[src/rtl/pool_buf_defs.sv]
// pool_buf_defs: read-FSM encoding, bank count and frame-size helper.
// POOL_FRAME_BUF_PINGPONG_EN selects two banks; otherwise one bank.
package pool_buf_defs;

    localparam logic [1:0] RD_IDLE   = 2'd0;
    localparam logic [1:0] RD_FILL   = 2'd1;
    localparam logic [1:0] RD_STREAM = 2'd2;

`ifdef POOL_FRAME_BUF_PINGPONG_EN
    localparam int NUM_BANKS = 2;
`else
    localparam int NUM_BANKS = 1;
`endif

    // extra RAM address bits spent on the bank select
    localparam int BANK_AW = (NUM_BANKS > 1) ? 1 : 0;

    function automatic int frame_size(input int w, input int h);
        return w * h;
    endfunction

endpackage

[src/rtl/pool_buf_ram.sv]
// pool_buf_ram: simple dual-port RAM, one write port, one registered read.
// Ports: CLK, WE/WADDR/WDATA write side, RE/RADDR/RDATA read side.
module pool_buf_ram #(
    parameter int AW = 6,
    parameter int DW = 24
) (
    input  logic          CLK,
    input  logic          WE,
    input  logic [AW-1:0] WADDR,
    input  logic [DW-1:0] WDATA,
    input  logic          RE,
    input  logic [AW-1:0] RADDR,
    output logic [DW-1:0] RDATA
);

    logic [DW-1:0] mem [2**AW];

    always_ff @(posedge CLK) begin
        if (WE) begin
            mem[WADDR] <= WDATA;
        end
        if (RE) begin
            RDATA <= mem[RADDR];
        end
    end

endmodule

[src/rtl/pool_frame_buffer.sv]
// pool_frame_buffer: captures one pooled map, replays it over VALID/READY.
// Ports: CLK, RSTn (sync, active-low); DIN_* capture stream; DOUT_* replay
// stream; LAST_PIX_DONE pulse; OVERFLOW / FRAME_ERR sticky flags.
// Macro POOL_FRAME_BUF_PINGPONG_EN enables two ping-pong banks.
module pool_frame_buffer
    import pool_buf_defs::*;
#(
    parameter int P_OUT_W  = 8,
    parameter int P_OUT_H  = 8,
    parameter int P_ADDR_W = 6,
    parameter int DW       = 24
) (
    input  logic          CLK,
    input  logic          RSTn,
    input  logic          DIN_VALID,
    input  logic [DW-1:0] DIN,
    input  logic          DIN_LAST_LINE,
    input  logic          DIN_LAST_PIX,
    output logic          DOUT_VALID,
    input  logic          DOUT_READY,
    output logic [DW-1:0] DOUT,
    output logic          DOUT_LAST,
    output logic          LAST_PIX_DONE,
    output logic          OVERFLOW,
    output logic          FRAME_ERR
);

    localparam int N      = frame_size(P_OUT_W, P_OUT_H);
    localparam int RAM_AW = P_ADDR_W + BANK_AW;
    localparam int COL_W  = (P_OUT_W > 1) ? $clog2(P_OUT_W) : 1;
    localparam logic [P_ADDR_W-1:0] LAST_ADDR = P_ADDR_W'(N - 1);
    localparam logic [COL_W-1:0]    LAST_COL  = COL_W'(P_OUT_W - 1);

    // ---------------- write side ----------------
    logic [P_ADDR_W-1:0] wr_addr;
    logic [COL_W-1:0]    wr_col;
    logic                wr_full;
    logic                wr_fire;
    logic                at_last;
    logic                line_end;
    logic                commit;
    logic                bad_pos;

    assign wr_fire  = DIN_VALID & ~wr_full;
    assign at_last  = (wr_addr == LAST_ADDR);
    assign line_end = (wr_col == LAST_COL);
    assign commit   = wr_fire & (DIN_LAST_PIX | at_last);
    assign bad_pos  = (DIN_LAST_PIX != at_last)
                    | (DIN_LAST_LINE != line_end);

    always_ff @(posedge CLK) begin
        if (!RSTn) begin
            wr_addr   <= '0;
            wr_col    <= '0;
            OVERFLOW  <= 1'b0;
            FRAME_ERR <= 1'b0;
        end else begin
            if (DIN_VALID & wr_full) begin
                OVERFLOW <= 1'b1;
            end
            if (wr_fire & bad_pos) begin
                FRAME_ERR <= 1'b1;
            end
            if (commit) begin
                wr_addr <= '0;
                wr_col  <= '0;
            end else if (wr_fire) begin
                wr_addr <= wr_addr + 1'b1;
                wr_col  <= line_end ? '0 : wr_col + 1'b1;
            end
        end
    end

    // ---------------- bank bookkeeping ----------------
    logic                rel;
    logic                rd_full;
    logic [P_ADDR_W-1:0] rd_len;
    logic [P_ADDR_W-1:0] ra;
    logic [RAM_AW-1:0]   ram_waddr;
    logic [RAM_AW-1:0]   ram_raddr;

`ifdef POOL_FRAME_BUF_PINGPONG_EN
    logic                wr_bank;
    logic                rd_bank;
    logic [1:0]          full;
    logic [P_ADDR_W-1:0] blen [2];

    assign wr_full   = full[wr_bank];
    assign rd_full   = full[rd_bank];
    assign rd_len    = blen[rd_bank];
    assign ram_waddr = {wr_bank, wr_addr};
    assign ram_raddr = {rd_bank, ra};

    // commit and release never hit the same bank in one cycle:
    // commit needs it empty, release needs it full
    always_ff @(posedge CLK) begin
        if (!RSTn) begin
            full    <= '0;
            wr_bank <= 1'b0;
            rd_bank <= 1'b0;
        end else begin
            if (commit) begin
                full[wr_bank] <= 1'b1;
                wr_bank       <= ~wr_bank;
            end
            if (rel) begin
                full[rd_bank] <= 1'b0;
                rd_bank       <= ~rd_bank;
            end
        end
    end

    // last index of each committed frame (short frames end early)
    always_ff @(posedge CLK) begin
        if (commit) begin
            blen[wr_bank] <= wr_addr;
        end
    end
`else
    logic                full;
    logic [P_ADDR_W-1:0] blen;

    assign wr_full   = full;
    assign rd_full   = full;
    assign rd_len    = blen;
    assign ram_waddr = wr_addr;
    assign ram_raddr = ra;

    always_ff @(posedge CLK) begin
        if (!RSTn) begin
            full <= 1'b0;
        end else if (commit) begin
            full <= 1'b1;
        end else if (rel) begin
            full <= 1'b0;
        end
    end

    always_ff @(posedge CLK) begin
        if (commit) begin
            blen <= wr_addr;
        end
    end
`endif

    // ---------------- read FSM ----------------
    logic [1:0] rd_state;
    logic [1:0] rd_next;
    logic       rd_active;

    always_ff @(posedge CLK) begin
        if (!RSTn) begin
            rd_state <= RD_IDLE;
        end else begin
            rd_state <= rd_next;
        end
    end

    always_comb begin
        rd_next = rd_state;
        unique case (rd_state)
            RD_IDLE:   if (rd_full) rd_next = RD_FILL;
            RD_FILL:   rd_next = RD_STREAM;
            RD_STREAM: if (rel) rd_next = RD_IDLE;
            default:   rd_next = RD_IDLE;
        endcase
    end

    always_comb begin
        rd_active = 1'b0;
        unique case (rd_state)
            RD_FILL, RD_STREAM: rd_active = 1'b1;
            default:            rd_active = 1'b0;
        endcase
    end

    // ---------------- read issue + skid ----------------
    logic [DW-1:0] ram_rdata;
    logic [DW-1:0] sk_data [2];
    logic [1:0]    sk_last;
    logic          sk_wp;
    logic          sk_rp;
    logic [1:0]    sk_cnt;
    logic          rd_pend;
    logic          pend_last;
    logic          iss_done;
    logic          pop;
    logic          issue;
    logic [2:0]    occ;

    assign pop = DOUT_VALID & DOUT_READY;
    assign occ = {1'b0, sk_cnt} + {2'b0, rd_pend};

    // skid plus in-flight word may never exceed two entries
    assign issue = rd_active & ~iss_done
                 & ((occ < 3'd2) | ((occ == 3'd2) & pop));

    always_ff @(posedge CLK) begin
        if (!RSTn) begin
            ra        <= '0;
            iss_done  <= 1'b0;
            rd_pend   <= 1'b0;
            pend_last <= 1'b0;
        end else begin
            rd_pend <= issue;
            if (!rd_active) begin
                ra       <= '0;
                iss_done <= 1'b0;
            end else if (issue) begin
                pend_last <= (ra == rd_len);
                if (ra == rd_len) begin
                    iss_done <= 1'b1;
                end else begin
                    ra <= ra + 1'b1;
                end
            end
        end
    end

    pool_buf_ram #(
        .AW (RAM_AW),
        .DW (DW)
    ) u_ram (
        .CLK   (CLK),
        .WE    (wr_fire),
        .WADDR (ram_waddr),
        .WDATA (DIN),
        .RE    (issue),
        .RADDR (ram_raddr),
        .RDATA (ram_rdata)
    );

    always_ff @(posedge CLK) begin
        if (!RSTn) begin
            sk_data[0] <= '0;
            sk_data[1] <= '0;
            sk_last    <= '0;
            sk_wp      <= 1'b0;
            sk_rp      <= 1'b0;
            sk_cnt     <= '0;
        end else begin
            if (rd_pend) begin
                sk_data[sk_wp] <= ram_rdata;
                sk_last[sk_wp] <= pend_last;
                sk_wp          <= ~sk_wp;
            end
            if (pop) begin
                sk_rp <= ~sk_rp;
            end
            sk_cnt <= sk_cnt + {1'b0, rd_pend} - {1'b0, pop};
        end
    end

    assign DOUT_VALID    = (sk_cnt != 2'd0);
    assign DOUT          = sk_data[sk_rp];
    assign DOUT_LAST     = DOUT_VALID & sk_last[sk_rp];
    assign rel           = pop & DOUT_LAST;
    assign LAST_PIX_DONE = rel;

endmodule

[config.mk]
export PLATFORM = ihp-sg13g2
export DESIGN_NAME = pool_frame_buffer
export DESIGN_NICKNAME = d
export VERILOG_FILES = /design/src/rtl/pool_buf_defs.sv /design/src/rtl/pool_buf_ram.sv /design/src/rtl/pool_frame_buffer.sv
export SDC_FILE = /design/constraint.sdc
export NUM_CORES = 2
export LEC_CHECK = 0
export BUFFER_PORTS_ARGS = -buffer_cell sg13g2_buf_2
export CORE_MARGIN = 22
export CORE_UTILIZATION = 35
export CTS_CLUSTER_DIAMETER = 100
export DETAILED_ROUTE_END_ITERATION = 16
export PLACE_DENSITY = 0.53
export SLEW_MARGIN = 40
export SYNTH_ARGS = -nofsm -noshare
export SYNTH_HDL_FRONTEND = slang
export SYNTH_SLANG_ARGS = --single-unit
export TNS_END_PERCENT = 100
[constraint.sdc]
create_clock -name CLK -period 1.6 [get_ports CLK]
set_clock_uncertainty 0.1 [all_clocks]
set_input_delay 0.24 -clock CLK [delete_from_list [all_inputs] [get_ports CLK]]
set_output_delay 0.24 -clock CLK [all_outputs]
set_load 0.05 [all_outputs]
==> flow_metrics.env <==
export IMPL_power_total_mw=99.1
export IMPL_fp_dieH_um=681
export IMPL_crit_slowest_cell="nand4_1"
export IMPL_worst_hold_path_type="input port to flop"
export IMPL_antenna_found_initial=12
export IMPL_holdWs_ps=82.8
export IMPL_p_leak_nw=15400
export IMPL_drt_iter0_drc=2243
export IMPL_port_buffer_count=58
export IMPL_crit_fanout=8
export IMPL_critPathLaunchType="flop"
export IMPL_cts_sinks=1644
export IMPL_tapCellCount=0
export IMPL_synth_cells=5425
export IMPL_row_count=168
export IMPL_clk_path_buf_depth=4
export IMPL_crit_arrival_ps=2030
export IMPL_violations="max-fanout violations, negative setup slack"
export IMPL_max_stage_delay_ps=340
export IMPL_final_core_util_pct=45.0
export IMPL_dr_pass1_iters=5
export IMPL_fin_ws_ps=-197
export IMPL_slew_headroom_pct=80.1
export IMPL_clk_latency_ps=460
export IMPL_place_congestion=0.488
export IMPL_endpoint_kind="flop"
export IMPL_dpl_hpwl_um=272000
export IMPL_grt_usage_pct=9.56
export IMPL_grt_ovfl_total=0
export IMPL_h_tree_depth=5
export IMPL_ir_drop_uv=28100
export IMPL_period_needed_ps=1800
export IMPL_numCtsBuffers=255
export IMPL_ys_ff_latch=1644
export IMPL_crit_path_frequent_cell="a22oi_1"
export IMPL_routed_via_density=6.01
export IMPL_synthFlopType="dfrbpq_1"
export IMPL_crit_required_ps=1830
export IMPL_die_x_um=681
export IMPL_post_route_period_util_pct=112
export IMPL_finalMaxSlewViolations=0
export IMPL_yosysSeqAreaShare_pct=56.7
export IMPL_drive_gt1_share_pct=17.2
export IMPL_rsz0062_at_grt="yes"
export IMPL_path_buf_inv=6
export IMPL_path_class="flop to flop"
export IMPL_wl_per_cell_um=43.0
export IMPL_preCtsSetupSlack_ps=-569
export IMPL_tightest_slew_ps=500
export IMPL_path_cells="buf_2 > buf_16 > inv_4 > buf_8 > buf_4 > nor2_2 > buf_1 > a22oi_1 > nand4_1 > and4_1 > a22oi_1"
export IMPL_synth_avg_cell_area_sq_um=26.2
export IMPL_synth_area_sq_mm=0.142
export IMPL_final_nets=8195
export IMPL_final_hold_viol_count=0
export IMPL_die_area_sq_mm=0.464
export IMPL_outcome="finished with violations"
export IMPL_fp_coreArea_sq_mm=0.404
export IMPL_cap_violations=0
export IMPL_synthToLayoutAreaGrowth_pct=28.0
export IMPL_fanout_violations=2
export IMPL_grt_pass1_wl_um=487000
export IMPL_tns_ps=-3050
export IMPL_setup_viol=29
export IMPL_yosysWarnings=1
export IMPL_vias=49200
export IMPL_crit_family="buffers and inverters"
export IMPL_clk_pin_slew_ps=30
export IMPL_tritoncts="done"
export IMPL_antenna_left=0
export IMPL_ioPinCount=59
export IMPL_yosysUniqueCellTypes=39
export IMPL_initial_core_util_pct=35.1
export IMPL_root_buffer="buf_16"
export IMPL_wirelength_um=351000
export IMPL_drc=0
export IMPL_grt_pass1_vias=53300
export IMPL_max_freq_mhz=556
export IMPL_grt_start_max_net_pins=17
export IMPL_p_per_area_mw_per_mm2=545
[report_power, final]
part	switching, mW	total, mW	internal, mW
clock	13.0	37.5	24.5
combinational	2.05	3.63	1.58
sequential	0.820	57.9	57.1
total	15.9	99.1	83.2
[state kept, by name (all words and copies together) (netlist names), named ones only]
name / flops
FRAME_ERR: 1
OVERFLOW: 1
blen: 6
full: 1
iss_done: 1
pend_last: 1
ra: 6
ram_waddr: 6
rd_pend: 1
rd_state: 2
sk_cnt: 2
sk_data: 48
sk_last: 2
sk_rp: 1
sk_wp: 1
u_ram.RDATA: 24
u_ram.mem: 1536
wr_col: 3
[through the flow]
step,area [sq um],cells
after CTS,180000,8132
after floorplan,154000,7068
after global placement,165000,7791
final,182000,8182
after global routing,182000,8179
after detailed placement,165000,7794
[worst paths after layout]
path	depth (start not counted)	slack [ps]	to	startpoint
setup / recovery	11	-200	u_ram.RDATA[20]	ra[1]
hold / removal	3	80	u_ram.mem[38][19]	DIN[19]
setup reg to reg	11	-200	u_ram.RDATA[20]	ra[1]
hold reg to reg	2	180	OVERFLOW	OVERFLOW
[cell usage after synthesis, types with 3 or more instances]
library cell	n	area (sq um)
nand3_1	67	608
and3_1	9	114
inv_2	4	29.0
nand2_1	52	377
and2_1	35	318
mux4_1	286	10900
nor2b_1	17	154
a21o_1	11	140
or2_1	5	45.4
nor4_1	6	65.3
buf_2	72	653
nand4_1	17	185
or3_1	3	38.1
a221oi_1	41	595
a22oi_1	164	1780
nor2_1	103	748
buf_16	12	544
and4_1	14	203
nor2b_2	5	63.5
xor2_1	15	218
a21oi_1	54	490
buf_1	194	1410
xnor2_1	8	116
nand2_2	4	43.5
nand2b_1	256	2320
nor3_1	9	81.6
dfrbpq_1	1644	80500
nor2_2	25	272
o21ai_1	255	2310
inv_1	70	381
buf_8	208	4910
mux2_2	17	339
buf_4	127	1840
mux2_1	1609	29200
[area by class of cell]
class,count,area (sq um)
diodes,3,16.3
tie cells,1644,11900
inverters,75,439
flip-flops and latches,1644,80600
clock inverters,1,5.44
repair buffers,1453,24500
multi-input cells,3092,52200
clock buffers,270,12200
fillers,22500,223000
[worst reg2reg max path: stages, from the launching register on]
cell and delay, ps:
dfrbpq_1 190, buf_2 120, buf_16 100, inv_4 80
buf_8 120, buf_4 120, nor2_2 80, buf_1 90
a22oi_1 80, nand4_1 340, and4_1 170, a22oi_1 70
[cells in the final DEF, fill, tap and decap left out, types with 65 or more instances in the layout]
master | Yosys | final
nor2_2 | 25 | 65
buf_1 | 194 | 461
tiehi | 1 | 1644
buf_16 | 12 | 417
o21ai_1 | 255 | 255
a22oi_1 | 164 | 164
nand3_1 | 67 | 67
buf_2 | 72 | 259
buf_8 | 208 | 397
dfrbpq_1 | 1644 | 1633
mux4_1 | 286 | 286
inv_1 | 70 | 71
nand2b_1 | 256 | 253
mux2_1 | 1609 | 1594
buf_4 | 127 | 163
[kinds of logic after synthesis]
| group | synth area share (%) |
|---|---|
| AO/OA/AOI/OAI | 3.74 |
| AND/OR/NAND/NOR | 4.02 |
| XOR/XNOR | 0.235 |
| multiplexers | 28.4 |
| other | 0.00511 |
| buffers and inverters | 6.88 |
| flip-flops | 56.7 |
[per-layer routing]
metal   wire [um]  global-route usage [%]
Metal5        822                  0.0773
Metal4       7950                   0.291
Metal3     166000                    16.6
Metal2     177000                    21.7
[timing repair]
item	CTS	global route
gates resized for setup	229	199
pin swaps	100	90
endpoints found under the hold margin	154	0
endpoints found under the setup margin	309	553
hold buffers	26	0
setup buffers	44	51
(Power assumes the default switching activity.)
